==> src/rtl/pbit_pkg.sv <==
// rtl/pbit_pkg.sv - shared p-bit constants and averager FSM state encoding
package pbit_pkg;

    localparam int PBIT_WIDTH = 4;

    typedef enum logic [1:0] {
        S_IDLE   = 2'd0,
        S_SETTLE = 2'd1,
        S_ACCUM  = 2'd2,
        S_DONE   = 2'd3
    } pbit_state_e;

endpackage

==> src/rtl/pbit_bit_counter.sv <==
// rtl/pbit_bit_counter.sv - per-bit ones counter with clear and increment enable
module pbit_bit_counter #(
    parameter int CW = 11
) (
    input  logic          clk,
    input  logic          reset,
    input  logic          clear,
    input  logic          inc,
    output logic [CW-1:0] count
);

    // Clear wins over increment so the first accumulation edge starts from zero.
    always_ff @(posedge clk) begin
        if (!reset) begin
            count <= '0;
        end else if (clear) begin
            count <= '0;
        end else if (inc) begin
            count <= count + CW'(1);
        end
    end

endmodule

==> src/rtl/pbit_sample_averager.sv <==
// rtl/pbit_sample_averager.sv - burn-in, windowed ones counting and majority readout for the p-bit adder
// Optional overflow counter built when PBIT_AVG_OVF_EN is defined.
module pbit_sample_averager
    import pbit_pkg::*;
#(
    parameter int WIDTH   = PBIT_WIDTH,
    parameter int LOG_WIN = 10,
    parameter int BURN_W  = 8
) (
    input  logic                             clk,
    input  logic                             reset,
    input  logic                             start,
    input  logic [BURN_W-1:0]                burn_in,
    input  logic [3:0]                       log_steps,
    input  logic [WIDTH-1:0]                 a_in,
    input  logic [WIDTH-1:0]                 b_in,
    input  logic [WIDTH-1:0]                 sum_in,
    input  logic                             ovf_in,
    output logic                             busy,
    output logic                             res_valid,
    input  logic                             res_ready,
    output logic [WIDTH-1:0]                 a_avg,
    output logic [WIDTH-1:0]                 b_avg,
    output logic [WIDTH-1:0]                 sum_avg,
    output logic [3*WIDTH*(LOG_WIN+1)-1:0]   cnt_flat,
    output logic [LOG_WIN:0]                 ovf_cnt
);

    localparam int CW = LOG_WIN + 1;
    localparam int NB = 3 * WIDTH;

    pbit_state_e       state, state_nx;
    logic [BURN_W-1:0] burn_cnt;
    logic [CW-1:0]     step_cnt;
    logic [CW-1:0]     n_val;
    logic [CW-1:0]     half_n;
    logic [3:0]        log_n;
    logic [3:0]        log_clamp;
    logic              launch;
    logic              sample_en;
    logic              clear;
    logic [NB-1:0]     data;
    logic [NB-1:0]     maj;

    assign log_clamp = (int'(log_steps) > LOG_WIN) ? 4'(LOG_WIN) : log_steps;
    assign launch    = start && ((state == S_IDLE) || (state == S_DONE));
    assign n_val     = CW'(1) << log_n;
    assign half_n    = n_val >> 1;
    // ACCUM spends N edges sampling plus one closing edge, so DONE lands at k+burn_in+N+1.
    assign sample_en = (state == S_ACCUM) && (step_cnt != n_val);
    assign clear     = (state_nx == S_ACCUM) && (state != S_ACCUM);
    assign data      = {sum_in, b_in, a_in};

    always_comb begin
        state_nx  = state;
        busy      = 1'b0;
        res_valid = 1'b0;
        case (state)
            S_IDLE: begin
                if (launch) state_nx = (burn_in != '0) ? S_SETTLE : S_ACCUM;
            end
            S_SETTLE: begin
                busy = 1'b1;
                if (burn_cnt == BURN_W'(1)) state_nx = S_ACCUM;
            end
            S_ACCUM: begin
                busy = 1'b1;
                if (step_cnt == n_val) state_nx = S_DONE;
            end
            S_DONE: begin
                res_valid = 1'b1;
                if (launch)         state_nx = (burn_in != '0) ? S_SETTLE : S_ACCUM;
                else if (res_ready) state_nx = S_IDLE;
            end
            default: state_nx = S_IDLE;
        endcase
    end

    always_ff @(posedge clk) begin
        if (!reset) begin
            state    <= S_IDLE;
            burn_cnt <= '0;
            step_cnt <= '0;
            log_n    <= '0;
        end else begin
            state <= state_nx;
            if (launch) begin
                burn_cnt <= burn_in;
                log_n    <= log_clamp;
            end else if (state == S_SETTLE) begin
                burn_cnt <= burn_cnt - BURN_W'(1);
            end
            if (clear) begin
                step_cnt <= '0;
            end else if (sample_en) begin
                step_cnt <= step_cnt + CW'(1);
            end
        end
    end

    for (genvar i = 0; i < NB; i++) begin : g_bit
        pbit_bit_counter #(.CW(CW)) u_cnt (
            .clk   (clk),
            .reset (reset),
            .clear (clear),
            .inc   (data[i] & sample_en),
            .count (cnt_flat[i*CW +: CW])
        );
        // Strict majority: an exact half-and-half split reads as 0.
        assign maj[i] = cnt_flat[i*CW +: CW] > half_n;
    end

    assign a_avg   = maj[WIDTH-1:0];
    assign b_avg   = maj[2*WIDTH-1:WIDTH];
    assign sum_avg = maj[3*WIDTH-1:2*WIDTH];

`ifdef PBIT_AVG_OVF_EN
    pbit_bit_counter #(.CW(CW)) u_ovf_cnt (
        .clk   (clk),
        .reset (reset),
        .clear (clear),
        .inc   (ovf_in & sample_en),
        .count (ovf_cnt)
    );
`else
    logic unused_ovf;
    assign unused_ovf = ovf_in;
    assign ovf_cnt    = '0;
`endif

endmodule

==> config.mk <==
export PLATFORM = asap7
export DESIGN_NAME = pbit_sample_averager
export DESIGN_NICKNAME = d
export VERILOG_FILES = /design/src/rtl/pbit_pkg.sv /design/src/rtl/pbit_bit_counter.sv /design/src/rtl/pbit_sample_averager.sv
export SDC_FILE = /design/constraint.sdc
export NUM_CORES = 1
export LEC_CHECK = 0
export ABC_CLOCK_PERIOD_IN_PS = 610
export BUFFER_PORTS_ARGS = -buffer_cell BUFx4_ASAP7_75t_R
export CAP_MARGIN = 20
export CELL_PAD_IN_SITES_DETAIL_PLACEMENT = 0
export CELL_PAD_IN_SITES_GLOBAL_PLACEMENT = 1
export CORE_AREA = 1 1 21 21.2
export CORNER = TC
export CTS_BUF_LIST = BUFx8_ASAP7_75t_R BUFx16f_ASAP7_75t_R
export CTS_CLUSTER_DIAMETER = 5
export CTS_CLUSTER_SIZE = 10
export DETAILED_ROUTE_END_ITERATION = 10
export DIE_AREA = 0 0 22 22.2
export GPL_ROUTABILITY_DRIVEN = 0
export HOLD_SLACK_MARGIN = 3.0
export PLACE_DENSITY = 0.9
export SYNTH_ARGS = -nofsm -noshare
export SYNTH_HDL_FRONTEND = slang
export SYNTH_SLANG_ARGS = --single-unit
==> constraint.sdc <==
# times in ps, capacitances in fF
create_clock -name clk -period 610 [get_ports clk]
set_input_delay 91.5 -clock clk [delete_from_list [all_inputs] [get_ports clk]]
set_output_delay 91.5 -clock clk [all_outputs]
set_load 1 [all_outputs]
==> asap7_excerpts/config.mk <==
# From asap7/config.mk (excerpt)
# The design's config.mk overrides what is set with ?=.
export DONT_USE_CELLS          = *x1p*_ASAP7* *xp*_ASAP7*
export DONT_USE_CELLS          += SDF* ICG*
export IO_PLACER_H             ?= M4
export IO_PLACER_V             ?= M5
export PLACE_DENSITY ?= 0.60
export MIN_ROUTING_LAYER       ?= M2
export MIN_CLK_ROUTING_LAYER   ?= M4
export MAX_ROUTING_LAYER       ?= M7
==> asap7_excerpts/tech.lef <==
# From asap7/lef/asap7_tech_1x_201209.lef (excerpt)
LAYER M1
  TYPE ROUTING ;
  DIRECTION VERTICAL ;
  PITCH 0.036 ;
  WIDTH 0.018 ;
END M1
LAYER M2
  TYPE ROUTING ;
  DIRECTION HORIZONTAL ;
  WIDTH 0.018 ;
  PITCH 0.045 0.036 ;
END M2
LAYER M3
  TYPE ROUTING ;
  DIRECTION VERTICAL ;
  PITCH 0.036 ;
  WIDTH 0.018 ;
END M3
LAYER M4
  TYPE ROUTING ;
  DIRECTION HORIZONTAL ;
  PITCH 0.048 ;
  WIDTH 0.024 ;
END M4
LAYER M5
  TYPE ROUTING ;
  DIRECTION VERTICAL ;
  PITCH 0.048 ;
  WIDTH 0.024 ;
END M5
LAYER M6
  TYPE ROUTING ;
  DIRECTION HORIZONTAL ;
  PITCH 0.064 ;
  WIDTH 0.032 ;
END M6
LAYER M7
  TYPE ROUTING ;
  DIRECTION VERTICAL ;
  PITCH 0.064 ;
  WIDTH 0.032 ;
  TYPE ROUTING ;
  DIRECTION VERTICAL ;
END M7
# From asap7/lef/asap7sc7p5t_28_R_1x_220121a.lef (excerpt)
SITE asap7sc7p5t
  CLASS CORE ;
  SIZE 0.054 BY 0.270 ;
END asap7sc7p5t
==> asap7_excerpts/setRC.tcl <==
# From asap7/setRC.tcl (excerpt)
# Resistance in kohm and capacitance in fF, per um of wire. Final timing uses extracted values instead.
set_layer_rc -layer M2 -resistance 4.62311E-02 -capacitance 1.84542E-01
set_layer_rc -layer M3 -resistance 3.63251E-02 -capacitance 1.53955E-01
set_layer_rc -layer M4 -resistance 2.03083E-02 -capacitance 1.89434E-01
set_layer_rc -layer M5 -resistance 1.93005E-02 -capacitance 1.71593E-01
set_layer_rc -layer M6 -resistance 1.18619E-02 -capacitance 1.76146E-01
set_layer_rc -layer M7 -resistance 1.25311E-02 -capacitance 1.47030E-01
set_wire_rc -signal -resistance 3.23151E-02 -capacitance 1.73323E-01
set_wire_rc -clock -resistance 5.13971E-02 -capacitance 1.44549E-01
==> asap7_excerpts/cells.lib <==
/* An excerpt, not the whole library; the values are those that the flow read. It holds, for a
   selection of cell families, the type with the most total area after synthesis of the first run.
   Some cells of the worst setup path after layout of the first run are included. Some of that
   path's arcs have their delay table, in full. All files have the units and conditions of the
   first. Other cells, attributes and tables are omitted. */
/* asap7/lib/NLDM/asap7sc7p5t_INVBUF_RVT_TT_nldm_220122.lib.gz */
library (asap7sc7p5t_INVBUF_RVT_TT_nldm_211120) {
  delay_model : table_lookup;
  capacitive_load_unit (1,ff);
  leakage_power_unit : "1pW";
  time_unit : "1ps";
  voltage_unit : "1V";
  input_threshold_pct_fall : 50;
  input_threshold_pct_rise : 50;
  nom_temperature : 25;
  nom_voltage : 0.7;
  output_threshold_pct_fall : 50;
  output_threshold_pct_rise : 50;
  slew_lower_threshold_pct_fall : 10;
  slew_lower_threshold_pct_rise : 10;
  slew_upper_threshold_pct_fall : 90;
  slew_upper_threshold_pct_rise : 90;
  operating_conditions (PVT_0P7V_25C) {
    process : 1;
    temperature : 25;
    voltage : 0.7;
  }
  cell (INVx1_ASAP7_75t_R) {
    area : 0.04374;
    leakage_power () {
      value : 51.1588;
    }
    pin (Y) {
      direction : output;
      function : "!A";
    }
    pin (A) {
      direction : input;
      capacitance : 0.619928;
      rise_capacitance : 0.619928;
      fall_capacitance : 0.619647;
    }
  }
}
/* asap7/lib/NLDM/asap7sc7p5t_OA_RVT_TT_nldm_211120.lib.gz */
library (asap7sc7p5t_OA_RVT_TT_nldm_211120) {
  cell (OAI21x1_ASAP7_75t_R) {
    area : 0.11664;
    leakage_power () {
      value : 140.085;
    }
    pin (Y) {
      direction : output;
      function : "(!A1 * !A2) + (!B)";
    }
    pin (A1) {
      direction : input;
      capacitance : 1.1124;
      rise_capacitance : 1.1124;
      fall_capacitance : 1.09705;
    }
    pin (A2) {
      direction : input;
      capacitance : 0.952497;
      rise_capacitance : 0.952497;
      fall_capacitance : 0.952422;
    }
    pin (B) {
      direction : input;
      capacitance : 1.25069;
      rise_capacitance : 1.24855;
      fall_capacitance : 1.25069;
    }
  }
}
/* asap7/lib/NLDM/asap7sc7p5t_SEQ_RVT_TT_nldm_220123.lib */
library (asap7sc7p5t_SEQ_RVT_TT_nldm_220123) {
  lu_table_template (delay_template_7x7) {
    variable_1 : input_net_transition;
    variable_2 : total_output_net_capacitance;
  }
  cell (DFFHQNx1_ASAP7_75t_R) {
    area : 0.2916;
    leakage_power () {
      value : 229.737;
    }
    pin (QN) {
      direction : output;
      function : "IQN";
      timing () {
        related_pin : "CLK";
        timing_sense : non_unate;
        timing_type : rising_edge;
        cell_fall (delay_template_7x7) {
          index_1 ("5, 10, 20, 40, 80, 160, 320");
          index_2 ("0.72, 1.44, 2.88, 5.76, 11.52, 23.04, 46.08");
          values ( \
            "45.3965, 50.6291, 58.9449, 71.3712, 92.0028, 130.155, 205.035", \
            "47.1353, 52.3665, 60.6831, 73.1098, 93.7363, 131.906, 206.78", \
            "50.4067, 55.6394, 63.9543, 76.3841, 97.0178, 135.181, 210.049", \
            "56.0443, 61.2689, 69.5821, 82.014, 102.663, 140.816, 215.688", \
            "63.7522, 69.0054, 77.3232, 89.7627, 110.403, 148.556, 223.446", \
            "74.2208, 79.4393, 87.7537, 100.194, 120.85, 159.017, 233.905", \
            "88.24, 93.4425, 101.744, 114.199, 134.848, 173.039, 247.907" \
          );
        }
      }
    }
    pin (CLK) {
      direction : input;
      capacitance : 0.474736;
      rise_capacitance : 0.474467;
      fall_capacitance : 0.474736;
    }
    pin (D) {
      direction : input;
      capacitance : 0.558822;
      rise_capacitance : 0.558822;
      fall_capacitance : 0.555706;
    }
    ff (IQN,IQNN) {
      clocked_on : "CLK";
      next_state : "!D";
    }
  }
}
/* asap7/lib/NLDM/asap7sc7p5t_SIMPLE_RVT_TT_nldm_211120.lib.gz */
library (asap7sc7p5t_SIMPLE_RVT_TT_nldm_211120) {
  lu_table_template (delay_template_7x7_x1) {
    variable_1 : input_net_transition;
    variable_2 : total_output_net_capacitance;
  }
  cell (NOR2x1_ASAP7_75t_R) {
    area : 0.08748;
    pin (Y) {
      direction : output;
      function : "(!A * !B)";
      timing () {
        related_pin : "B";
        timing_sense : negative_unate;
        timing_type : combinational;
        cell_rise (delay_template_7x7_x1) {
          index_1 ("5, 10, 20, 40, 80, 160, 320");
          index_2 ("0.72, 1.44, 2.88, 5.76, 11.52, 23.04, 46.08");
          values ( \
            "8.21993, 11.1629, 16.8677, 28.0452, 50.4656, 95.2178, 184.709", \
            "9.71345, 12.7294, 18.3724, 29.6078, 52.0548, 96.8005, 186.4", \
            "12.2779, 15.8252, 21.623, 32.8967, 55.2697, 99.886, 189.438", \
            "15.6756, 20.4139, 27.8606, 39.4473, 61.8779, 106.531, 195.971", \
            "19.9003, 26.358, 36.3008, 51.8688, 75.5422, 120.47, 208.914", \
            "25.2662, 33.8815, 47.4124, 68.0857, 99.8104, 147.629, 237.408", \
            "31.9081, 43.0836, 61.2083, 89.1961, 132.093, 195.567, 292.277" \
          );
        }
      }
    }
    pin (A) {
      direction : input;
      capacitance : 1.00136;
      rise_capacitance : 0.963743;
      fall_capacitance : 1.00136;
    }
    pin (B) {
      direction : input;
      capacitance : 1.01718;
      rise_capacitance : 1.01718;
      fall_capacitance : 1.01471;
    }
  }
  cell (OR3x1_ASAP7_75t_R) {
    area : 0.08748;
    leakage_power () {
      value : 98.7865;
    }
    pin (Y) {
      direction : output;
      function : "(A) + (B) + (C)";
    }
    pin (A) {
      direction : input;
      capacitance : 0.591509;
      rise_capacitance : 0.591509;
      fall_capacitance : 0.589412;
    }
    pin (B) {
      direction : input;
      capacitance : 0.553062;
      rise_capacitance : 0.541743;
      fall_capacitance : 0.553062;
    }
    pin (C) {
      direction : input;
      capacitance : 0.553348;
      rise_capacitance : 0.540973;
      fall_capacitance : 0.553348;
    }
  }
  cell (XNOR2x2_ASAP7_75t_R) {
    area : 0.16038;
    leakage_power () {
      value : 236.537;
    }
    pin (Y) {
      direction : output;
      function : "(A * B) + (!A * !B)";
    }
    pin (A) {
      direction : input;
      capacitance : 0.972655;
      rise_capacitance : 0.968393;
      fall_capacitance : 0.972655;
    }
    pin (B) {
      direction : input;
      capacitance : 0.940348;
      rise_capacitance : 0.940348;
      fall_capacitance : 0.83577;
    }
  }
}
Cells and area after synthesis of the first run, for the excerpt's cell types
{"cell_type": "DFFHQNx1", "n": 157, "total_area_um2": 45.781}
{"cell_type": "XNOR2x2", "n": 80, "total_area_um2": 12.830}
{"cell_type": "OR3x1", "n": 137, "total_area_um2": 11.985}
{"cell_type": "OAI21x1", "n": 90, "total_area_um2": 10.498}
{"cell_type": "INVx1", "n": 191, "total_area_um2": 8.354}
{"cell_type": "NOR2x1", "n": 38, "total_area_um2": 3.324}
{"cell_type": "other types (39)", "n": 809, "total_area_um2": 84.229}
{"cell_type": "total", "n": 1502, "total_area_um2": 177.001}

Cell delays on the worst setup path of the routed design of the first run
Loads are pin plus wire capacitance. Wire resistance can move a delay away from a plain table lookup.
{"block": "layout_launch", "path_kind": "register -> output", "launch_clk_at_ps": 80.6}
{"cell_type": "DFFHQNx1", "pins": "CLK to QN", "edges": "rise to fall", "wire_delay_in_ps": 0.0, "input_slew_ps": 15.2, "fanout": 4, "output_load_fF": 3.55, "arc_delay_ps": 65.1, "out_arrival_ps": 145.7}
{"cell_type": "BUFx3", "pins": "A to Y", "edges": "fall to fall", "wire_delay_in_ps": 0.4, "input_slew_ps": 40.3, "fanout": 18, "output_load_fF": 14.79, "arc_delay_ps": 42.5, "out_arrival_ps": 188.6}
{"cell_type": "NOR2x1", "pins": "B to Y", "edges": "fall to rise", "wire_delay_in_ps": 0.9, "input_slew_ps": 42.0, "fanout": 4, "output_load_fF": 4.25, "arc_delay_ps": 33.7, "out_arrival_ps": 223.2}
{"cell_type": "AND2x4", "pins": "B to Y", "edges": "rise to rise", "wire_delay_in_ps": 0.1, "input_slew_ps": 47.1, "fanout": 18, "output_load_fF": 24.25, "arc_delay_ps": 49.6, "out_arrival_ps": 272.9}
{"cell_type": "XNOR2x2", "pins": "B to Y", "edges": "rise to fall", "wire_delay_in_ps": 6.3, "input_slew_ps": 65.6, "fanout": 1, "output_load_fF": 0.67, "arc_delay_ps": 43.8, "out_arrival_ps": 323.0}
{"cell_type": "OR4x1", "pins": "D to Y", "edges": "fall to fall", "wire_delay_in_ps": 0.0, "input_slew_ps": 9.9, "fanout": 2, "output_load_fF": 2.18, "arc_delay_ps": 44.9, "out_arrival_ps": 368.0}
{"cell_type": "OR4x1", "pins": "D to Y", "edges": "fall to fall", "wire_delay_in_ps": 0.4, "input_slew_ps": 25.0, "fanout": 1, "output_load_fF": 0.73, "arc_delay_ps": 40.4, "out_arrival_ps": 408.8}
{"cell_type": "OR5x1", "pins": "E to Y", "edges": "fall to fall", "wire_delay_in_ps": 0.1, "input_slew_ps": 13.9, "fanout": 1, "output_load_fF": 0.85, "arc_delay_ps": 48.0, "out_arrival_ps": 456.9}
{"cell_type": "OA21x2", "pins": "B to Y", "edges": "fall to fall", "wire_delay_in_ps": 0.1, "input_slew_ps": 16.9, "fanout": 1, "output_load_fF": 1.42, "arc_delay_ps": 21.0, "out_arrival_ps": 478.0}
{"cell_type": "BUFx4", "pins": "A to Y", "edges": "fall to fall", "wire_delay_in_ps": 0.3, "input_slew_ps": 11.3, "fanout": 1, "output_load_fF": 1.21, "arc_delay_ps": 26.2, "out_arrival_ps": 504.6}
{"block": "layout_path_end", "arrival_time_ps": 504.7, "required_time_ps": 518.5, "setup_slack_ps": 13.8}

==> impl_metrics.csv, run 1 <==
group,metric,value,unit
min_path,min_path_type,"in2reg",
logic_synthesis,yosysSeqAreaShare,25.86,%
worst_setup_path,r2r-start,"log_n[3]$_SDFFE_PN0P_",
cts,clk_latency,83,ps
floorplan,initial_core_util,44.46,%
timing,final.setup_skew,8.466,ps
global_routing,grt_pass1_vias,13050,
drt,via_per_inst,8.452,
cts,clock_sinks,157,
drt,drt-wirelength-per-cell,2.740,µm
worst_setup_path,worstPathMaxFanout,18,
floorplan,dieArea,488.4,µm²
drt,dr.pass1.iters,4,
cts,cts_tree,"done",
logic_synthesis,ys.flop_type,"DFFHQNx1",
power_and_ir_drop,pwr_density_cell,4638,nW/µm²
cells_and_area,layout.nets,1642,
worst_setup_path,cp_slowest_cell,"DFFHQNx1",
logic_synthesis,synth_area,177.0,µm²
logic_synthesis,synth_area_per_cell,0.1178,µm²
drt,wirelength,4.858,mm
drt,wl_m2,1.741,mm
drt,vias,14990,
drt,drtIter0Drc,345,
place,place_ws,77.19,ps
logic_synthesis,ys_seq_elements,157,
cts,cts_buffers,17,
cts,hold_buffers,0,
cells_and_area,fin_util,50.16,%
floorplan,die_h,22.20,µm
job,drv_cap,0,
worst_setup_path,cp-end-kind,"primary output",
global_routing,overflow,0,
worst_setup_path,worstSetupPathType,"reg2out",
drt,ant_nets,0,
global_routing,grt_max_degree,100,
drt,wl_m3,2.326,mm
power_and_ir_drop,ir_drop,2.568,mV
worst_setup_path,reg2reg_depth,10,
timing,finalSetupViolations,0,
timing,maxSlewHeadroom,24.76,%
timing,drv_slew,0,
cts,h-tree-depth,4,
global_routing,grt_usage,11.78,%
floorplan,io_pins,186,
cells_and_area,drive_above_1_share,36.74,%
place,hpwl,3.486,mm
cts,cts-root-buf,"BUFx8",
power_and_ir_drop,p_leak,224.3,nW
worst_setup_path,critPathRequiredTime,519,ps
timing,hold_violations,0,
timing,post-route-period-util,97.73,%
timing,finalSetupTns,0,ps
floorplan,die-width,22,µm
run_status,outcome,"finished clean",
worst_setup_path,setup.worst_path.start_class,"register",
worst_setup_path,rr_endpoint,"g_bit[3].u_cnt.count[8]$_SDFFE_PP0P_",
drt,dr_wl_m4,640,µm
logic_synthesis,yosys.cell_count.top_type,"INVx1",
drt,drcViolationCount,0,
floorplan,core_area,398.1,µm²
worst_setup_path,arrival,505,ps
timing,rsz0062_at_grt,"false",
cts,clk_path_buf_depth,2,
cts,path_clk_slew,16,ps
min_path,hold_depth,2,
worst_setup_path,max_stage_delay,65,ps
cells_and_area,n_antenna_cell,0,
logic_synthesis,ys_top_cells_by_count,"191 x INVx1, 157 x DFFHQNx1, 137 x OR3x1",
logic_synthesis,yosys.area.top_type,"DFFHQNx1",
min_path,holdPathEnd,"burn_cnt[6]$_SDFFE_PN0P_",
worst_setup_path,cp_cell_sequence,"BUFx3 -> NOR2x1 -> AND2x4 -> XNOR2x2 -> OR4x1 -> OR4x1 -> OR5x1 -> OA21x2 -> BUFx4",
timing,finalCriticalPeriod,596.2,ps
global_routing,grt_first_pass_wirelength,7.197,mm
worst_setup_path,cp_common_cell,"OR4x1",
logic_synthesis,synth-async-reset-ratio,0,%
logic_synthesis,synth_top_cell_area_share,25.86,%
timing,postLayoutSetupSlackWorst,13.82,ps
floorplan,rows,74,
worst_setup_path,rrSetupSlack,86,ps
logic_synthesis,syn_inst,1502,
timing,holdWs,51.03,ps
cells_and_area,fillers,2056,
logic_synthesis,ys.warnings.count,1,
logic_synthesis,synth.top_cells.by_area,"DFFHQNx1 26%, XNOR2x2 7.2%, OR3x1 6.8%, OAI21x1 5.9%, OA211x2 5.6%",
cells_and_area,syn_to_final_growth,12.82,%
logic_synthesis,ys_types,45,
timing,timing.fmax,1.677,GHz
timing,worstMarginPinSlew,240.8,ps
drt,highest_layer,"M5",
place,io_buffers,173,
power_and_ir_drop,power,0.0009262,W
min_path,hp-start,"burn_in[6]",
==> worst max path at each step <==
stage / to / start / slack, ps
finish: a_avg[2] / log_n[0]$_SDFFE_PN0P_ / 14
floorplan: a_avg[2] / log_n[2]$_SDFFE_PN0P_ / 178
CTS: a_avg[2] / log_n[2]$_SDFFE_PN0P_ / 5
global placement: a_avg[2] / log_n[0]$_SDFFE_PN0P_ / 80
detailed placement: a_avg[2] / log_n[0]$_SDFFE_PN0P_ / 77
global route: a_avg[2] / log_n[0]$_SDFFE_PN0P_ / 6
==> state kept, by name, summed over array words and instances, names as in the netlist <==
name	flops
burn_cnt	8
g_bit.u_cnt.count	132
log_n	4
state	2
step_cnt	11
==> repair_timing <==
item | in CTS | in global routing
setup buffers | 0 | 1
endpoints found under the setup margin | 5 | 2
resized for setup | 3 | 0
==> stage by stage <==
step	instance area (µm²)	cells
5_1_grt	199.7	1773
3_5_place_dp	191.5	1741
3_3_place_gp	191.5	1741
2_1_floorplan	177.4	1512
4_1_cts	199.6	1772
6_report	199.7	1773
==> worst max-delay path, delay by kind of cell (launching register included) <==
| family | cells | cell delay (ps) |
|---|---|---|
| XOR/XNOR | 1 | 44 |
| flip-flops | 1 | 65 |
| AND/OR/NAND/NOR | 5 | 217 |
| AO/OA/AOI/OAI | 1 | 21 |
| buffers and inverters | 2 | 69 |
==> power breakdown <==
group          total (W)  internal, W  switching [W]
combinational   0.000200    0.0000810       0.000119
sequential      0.000316     0.000311     0.00000479
clock           0.000410     0.000262       0.000147
==> area by class of cell <==
cell class	instances	area (µm²)	area share, %
inverter	191	8.354	4.184
multi-input combinational	1028	111.8	55.99
clock inverter	7	0.6124	0.3067
tie	11	0.4811	0.2409
sequential	157	45.80	22.93
timing repair buffer	207	20.92	10.48
clock buffer	24	7.407	3.709
tap	148	4.316	2.161
==> kinds of logic (layout without fill, tap and decap cells) <==
| kind of cell | Yosys count | count (layout) | share of synthesized area [%] |
|---|---|---|---|
| other cells | 1 | 11 | 0.02471 |
| compound gates | 410 | 410 | 26.91 |
| flops | 157 | 157 | 25.86 |
| simple gates | 511 | 511 | 26.82 |
| fa+ha+maj | 21 | 21 | 1.557 |
| xor+xnor | 86 | 86 | 7.834 |
| buf+inv | 316 | 429 | 10.99 |
==> cell usage in the layout (no fill, tap or decap), types with 19 or more instances in the layout <==
| cell type | n |
|---|---|
| AO21x1 | 94 |
| OAI21x1 | 90 |
| OR2x2 | 45 |
| OR3x1 | 137 |
| BUFx4 | 173 |
| AOI21x1 | 32 |
| XNOR2x2 | 80 |
| AND3x1 | 71 |
| NOR2x1 | 38 |
| AND2x2 | 38 |
| DFFHQNx1 | 156 |
| MAJx2 | 21 |
| BUFx3 | 29 |
| OA21x2 | 43 |
| BUFx16f | 22 |
| INVx1 | 191 |
| OR5x1 | 19 |
| OA211x2 | 85 |
| NAND2x1 | 49 |
| OR4x1 | 68 |
==> per-layer routing <==
| metal | up-vias | GRT usage, % |
|---|---|---|
| M4 | 165 | 3.582 |
| M1 | 5490 | - |
| M2 | 8115 | 27.34 |
| M3 | 1215 | 23.73 |
| M7 | - | 0 |
| M6 | 0 | 0 |
| M5 | 0 | 2.629 |
Note: power is estimated with default switching activity, not from simulation.
==> run 2: changes to the inputs <==
Settings changed: ABC_CLOCK_PERIOD_IN_PS 610 to 660, CELL_PAD_IN_SITES_DETAIL_PLACEMENT 0 to 1.
Clock period 610 ps to 660 ps, I/O delays scaled along.
==> run 2 against run 1 <==
Compared with the run above: sequential power is 7.6% lower; count of clock-buffer cells in the layout decreased by 4; final area decreased by 0.42%.
==> impl_metrics.csv, run 2 (same netlist as run 1, synthesis figures left out) <==
group,metric,value,unit
run_status,outcome,"finished clean",
cells_and_area,instances_no_fill,1764,
cts,clk_path_buf_depth,2,
place,hpwl,3.662,mm
timing,finalSetupTns,0,ps
cts,clock_sinks,157,
drt,drcViolationCount,0,
cts,cts_setup_buffers,0,
floorplan,rows,74,
global_routing,grt_usage,12.57,%
place,placed_area,190.8,µm²
timing,final.setup_skew,8.221,ps
global_routing,m4_usage,3.980,%
timing,finalCriticalPeriod,643.6,ps
power_and_ir_drop,ir_drop,2.953,mV
cts,h-tree-depth,4,
worst_setup_path,arrival,545,ps
global_routing,use_m3,27.07,%
drt,wl_m3,2.635,mm
worst_setup_path,cp_cell_sequence,"BUFx6f -> NOR2x1 -> AND2x2 -> XNOR2x2 -> OR4x1 -> OR4x1 -> OR5x1 -> OA21x2 -> BUFx4",
timing,finalSetupViolations,0,
timing,postLayoutSetupSlackWorst,16.41,ps
min_path,min_path_type,"in2reg",
drt,wirelength,5.192,mm
cts,cts_tree,"done",
timing,post-route-period-util,97.51,%
cts,clk_latency,82,ps
timing,maxSlewHeadroom,13.21,%
timing,worstMarginPinSlew,277.7,ps
cells_and_area,n_antenna_cell,0,
timing,drv_slew,0,
timing,rsz0062_at_grt,"false",
worst_setup_path,worstSetupPathType,"reg2out",
worst_setup_path,reg2reg_depth,10,
worst_setup_path,cp_slowest_cell,"AND2x2",
floorplan,die-width,22,µm
worst_setup_path,cp-end-kind,"primary output",
min_path,hold_depth,2,
power_and_ir_drop,p_leak,222.0,nW
global_routing,overflow,0,
cells_and_area,layout_common_cells,"192 x INVx1, 173 x BUFx4, 157 x DFFHQNx1, 137 x OR3x1, 94 x AO21x1",
cts,hold_buffers,0,
drt,wl_m2,1.791,mm
power_and_ir_drop,switchingPower,0.0002587,W
drt,ant_nets,0,
cells_and_area,largest_reg_flops,132,
worst_setup_path,worstPathMaxFanout,31,
cts,path_clk_slew,16,ps
cells_and_area,drive_above_1_share,36.20,%
drt,dr.pass1.iters,4,
cells_and_area,regArea,45.78,µm²
cells_and_area,final_area,198.9,µm²
job,drv_cap,0,
drt,via_per_inst,8.567,
worst_setup_path,crit_start,"log_n[3]$_SDFFE_PN0P_",
drt,vias,15110,
timing,timing.fmax,1.554,GHz
cells_and_area,fin_util,49.95,%
cells_and_area,regMostFlops,"g_bit.u_cnt.count",
cells_and_area,reg_top3,"g_bit.u_cnt.count: 132 flops, step_cnt: 11 flops, burn_cnt: 8 flops",
power_and_ir_drop,seq_power_share,35.1,%
power_and_ir_drop,pwr_density_cell,4183,nW/µm²
place,placed_cells,1732,
cts,cts_buffers,17,
power_and_ir_drop,pwr-share-clk,42.5,%
worst_setup_path,critPathRequiredTime,561,ps
place,io_buffers,173,
floorplan,initial_core_util,44.46,%
drt,drtIter0Drc,327,
worst_setup_path,cp_common_cell,"OR4x1",
cts,cts-root-buf,"BUFx8",
worst_setup_path,rrSetupSlack,66,ps
min_path,hp-start,"burn_in[6]",
cells_and_area,fillers,2743,
drt,drt-wirelength-per-cell,2.943,µm
cells_and_area,multi_input_area,111.8,µm²
worst_setup_path,setup.worst_path.start_class,"register",
worst_setup_path,r2r-start,"log_n[2]$_SDFFE_PN0P_",
power_and_ir_drop,p_comb_share,22.4,%
global_routing,grt.busiest_layer,"M2",
global_routing,grt_max_degree,126,
place,place_ws,85.66,ps
worst_setup_path,max_stage_delay,77,ps
floorplan,io_pins,186,
floorplan,die_h,22.20,µm
power_and_ir_drop,sw_frac_of_total,31.11,%
global_routing,grt_pass1_vias,13930,
cells_and_area,layout.nets,1632,
global_routing,grt_first_pass_wirelength,7.706,mm
cells_and_area,mostFrequentLayoutCell,"INVx1",
timing,hold_violations,0,
power_and_ir_drop,internal_power,0.0005728,W
cells_and_area,syn_to_final_growth,12.35,%
global_routing,use_m2,27.39,%
floorplan,core_area,398.1,µm²
floorplan,dieArea,488.4,µm²
drt,dr_wl_m4,639,µm
run 2: metrics by stage:
stage	power [W]	hold slack [ps]
floorplan	0.0004714	68.30
global placement	0.0004811	73.34
detailed placement	0.0004833	74.79
CTS	0.0008291	54.61
global route	0.0008458	53.59
finish	0.0008317	56.19
run 2: worst max-delay path: cells and delay by family, from the launching register on:
kind,cells,cell delay (ps)
compound gates,1,21
xor+xnor,1,51
buf+inv,2,58
flops,1,57
simple gates,5,245
run 2: power by group through the flow:
stage | logic, W | registers, W | clock network, W
after floorplan | 0.000172 | 0.000299 | 0
after global placement | 0.000181 | 0.000300 | 0
after detailed placement | 0.000183 | 0.000300 | 0
after CTS | 0.000184 | 0.000292 | 0.000353
after global routing | 0.000192 | 0.000291 | 0.000363
final | 0.000186 | 0.000292 | 0.000354
run 2: area by class of cell:
cell class / count / share of cell area [%]
Tie cell: 11 / 0.2420
Inverter: 191 / 4.201
Multi-Input combinational cell: 1028 / 56.21
Tap cell: 148 / 2.170
Timing Repair Buffer: 197 / 10.11
Clock inverter: 12 / 0.8872
Clock buffer: 20 / 3.153
Sequential cell: 157 / 23.02
run 2: per-layer routing:
metal  share of wire (%)  vias to the layer above
M3                    51                     1126
M1                     -                     5470
M6                     0                        0
M5                   2.4                        0
M4                    12                      160
M2                    34                     8357
M7                     0                        -
run 2: final timing paths:
kind,end
max,a_avg[3]
min,burn_cnt[6]$_SDFFE_PN0P_
max reg2reg,g_bit[5].u_cnt.count[8]$_SDFFE_PP0P_
min reg2reg,g_bit[3].u_cnt.count[10]$_SDFFE_PP0P_
run 2: what timing repair did:
item                       CTS  global route
setup endpoints to repair    0             3
gates resized for setup      0             1
hold endpoints to repair     0             0
==> run 3: changes to the inputs <==
==> constraint.sdc (replaced) <==
# times in ps, capacitances in fF
create_clock -name clk -period 660 [get_ports clk]
set_input_delay 132 -clock clk [delete_from_list [all_inputs] [get_ports clk]]
set_output_delay 132 -clock clk [all_outputs]
set_load 1 [all_outputs]
==> run 3 against run 2 <==
Compared with the run above: first-iteration DRC count increased by 9.2%; worst hold slack improved by 19 ps; combinational power about the same; maximum frequency down 1.3%; global-route usage shrank 0.12 points; count of clock-buffer cells in the layout is the same; sequential power about the same; cell count down 0.11%; power decreased by 4.8%; die area is the same; final area down 0.82%; critical path type unchanged.
==> impl_metrics.csv, run 3 (same netlist as run 1, synthesis figures left out) <==
group,metric,value,unit
cells_and_area,mostFrequentLayoutCell,"INVx1",
drt,drtIter0Drc,357,
drt,drcViolationCount,0,
power_and_ir_drop,pwr_density_cell,4017,nW/µm²
cts,cts_buffers,17,
cells_and_area,final_area,197.2,µm²
timing,finalSetupViolations,0,
worst_setup_path,rrSetupSlack,54,ps
cts,cts_tree,"done",
cells_and_area,reg_top3,"g_bit.u_cnt.count: 132 flops, step_cnt: 11 flops, burn_cnt: 8 flops",
drt,dr.pass1.iters,4,
cts,clk_path_buf_depth,2,
timing,timing.fmax,1.534,GHz
power_and_ir_drop,ir_drop,2.510,mV
timing,rsz0062_at_grt,"true",
place,placed_area,190.6,µm²
drt,drt-wirelength-per-cell,2.915,µm
cells_and_area,largest_reg_flops,132,
job,drv_cap,0,
cts,cts-root-buf,"BUFx8",
timing,worstMarginPinSlew,294.3,ps
drt,ant_nets,0,
place,hpwl,3.674,mm
global_routing,grt_pass1_vias,13830,
worst_setup_path,worst-path-buf-inv,2,
worst_setup_path,cp_slowest_cell,"AND4x2",
drt,wirelength,5.137,mm
global_routing,grt_max_degree,126,
timing,finalSetupTns,0,ps
worst_setup_path,worstPathMaxFanout,13,
floorplan,io_pins,186,
worst_setup_path,cp-end-kind,"primary output",
timing,drv_slew,0,
floorplan,die-width,22,µm
floorplan,dieArea,488.4,µm²
cells_and_area,regMostFlops,"g_bit.u_cnt.count",
global_routing,grt_first_pass_wirelength,7.625,mm
worst_setup_path,max_stage_delay,89,ps
power_and_ir_drop,p_leak,220.2,nW
cells_and_area,drive_above_1_share,36.43,%
place,io_buffers,173,
global_routing,grt_usage,12.46,%
floorplan,rows,74,
cells_and_area,layout_common_cells,"193 x INVx1, 173 x BUFx4, 157 x DFFHQNx1, 137 x OR3x1, 94 x AO21x1",
floorplan,die_h,22.20,µm
global_routing,overflow,0,
worst_setup_path,cp_common_cell,"OR4x1",
cts,cts_setup_buffers,0,
timing,final.setup_skew,7.626,ps
worst_setup_path,worstSetupPathType,"reg2out",
worst_setup_path,arrival,520,ps
cts,path_clk_slew,14,ps
worst_setup_path,cp_cell_sequence,"INVx1 -> AND4x2 -> XNOR2x2 -> OR4x1 -> OR4x1 -> OR5x1 -> OA21x2 -> BUFx4",
timing,finalCriticalPeriod,651.8,ps
worst_setup_path,setup.worst_path.start_class,"register",
min_path,min_path_type,"reg2reg",
cts,clk_latency,82,ps
cells_and_area,layout.nets,1632,
timing,hold_violations,0,
timing,post-route-period-util,98.75,%
cts,clock_sinks,157,
run_status,outcome,"finished clean",
timing,maxSlewHeadroom,8.045,%
worst_setup_path,cpLargestDelayFamily,"simple AND/OR/NAND/NOR gates",
cells_and_area,n_antenna_cell,0,
drt,via_per_inst,8.532,
cells_and_area,syn_to_final_growth,11.43,%
floorplan,initial_core_util,44.46,%
worst_setup_path,critPathRequiredTime,528,ps
floorplan,core_area,398.1,µm²
cts,h-tree-depth,4,
drt,vias,15030,
[run 3: cell count changes in the layout (fill, tap and decap cells not counted), sizes merged]
cell | before | now
INV | 200 | 201
CKINVDC | 3 | 0
[run 3: final timing paths]
kind,startpoint,endpoint,depth (start not counted)
worst min register to register,g_bit[3].u_cnt.count[10]$_SDFFE_PP0P_,g_bit[3].u_cnt.count[10]$_SDFFE_PP0P_,2
worst min-delay path,g_bit[3].u_cnt.count[10]$_SDFFE_PP0P_,g_bit[3].u_cnt.count[10]$_SDFFE_PP0P_,2
worst max register to register,log_n[3]$_SDFFE_PN0P_,g_bit[0].u_cnt.count[8]$_SDFFE_PP0P_,10
worst max-delay path,log_n[3]$_SDFFE_PN0P_,a_avg[2],8
[run 3: what timing repair did]
action,in CTS,in global routing
resized for setup,3,4
pin swaps,0,1
hold buffers,0,0
setup endpoints to repair,7,7
[run 3: per-layer routing]
| layer | wire length [µm] | vias up | global-route usage [%] |
|---|---|---|---|
| M2 | 1789 | 8294 | 27.93 |
| M4 | 621 | 167 | 3.144 |
| M1 | - | 5467 | - |
| M7 | 0 | - | 0 |
| M3 | 2572 | 1105 | 26.33 |
| M6 | 0 | 0 | 0 |
| M5 | 154 | 0 | 2.880 |
[run 3: final cells by class]
type / instances / area [µm²]
fill: 2713 / 200.9
multi-input combinational: 1028 / 111.9
sequential: 157 / 45.78
timing repair buffer: 197 / 19.99
inverter: 191 / 8.354
clock buffer: 20 / 5.832
tap: 148 / 4.316
clock inverter: 10 / 0.5978
tie: 11 / 0.4811
[run 3: where the power goes]
part	total [W]	internal, W	switching (W)
registers	0.000293	0.000288	0.00000448
clock network	0.000313	0.000190	0.000123
logic	0.000186	0.0000736	0.000112
total	0.000792	0.000552	0.000240
[run 3: per-stage QoR]
stage	utilization (%)	std cells	total power, W	setup slack [ps]	hold WS (ps)
3_3_place_gp	47.89	1732	0.0004824	70.58	73.15
5_1_grt	49.54	1762	0.0008082	-0.5487	78.41
3_5_place_dp	47.89	1732	0.0004847	66.36	74.76
4_1_cts	49.51	1762	0.0007908	4.559	75.17
6_report	49.54	1762	0.0007922	8.242	75.09
2_1_floorplan	-	1512	0.0004714	187.4	68.30
[run 3: worst reg2reg max path, stage delays in order (launching register included)]
cell and delay, ps:
DFFHQNx1 57, BUFx6f 36, AND2x2 63, AND3x1 49, BUFx3 45, XNOR2x2 50
AOI221x1 14, AND4x2 88, BUFx6f 50, OR5x1 112, AND3x1 25
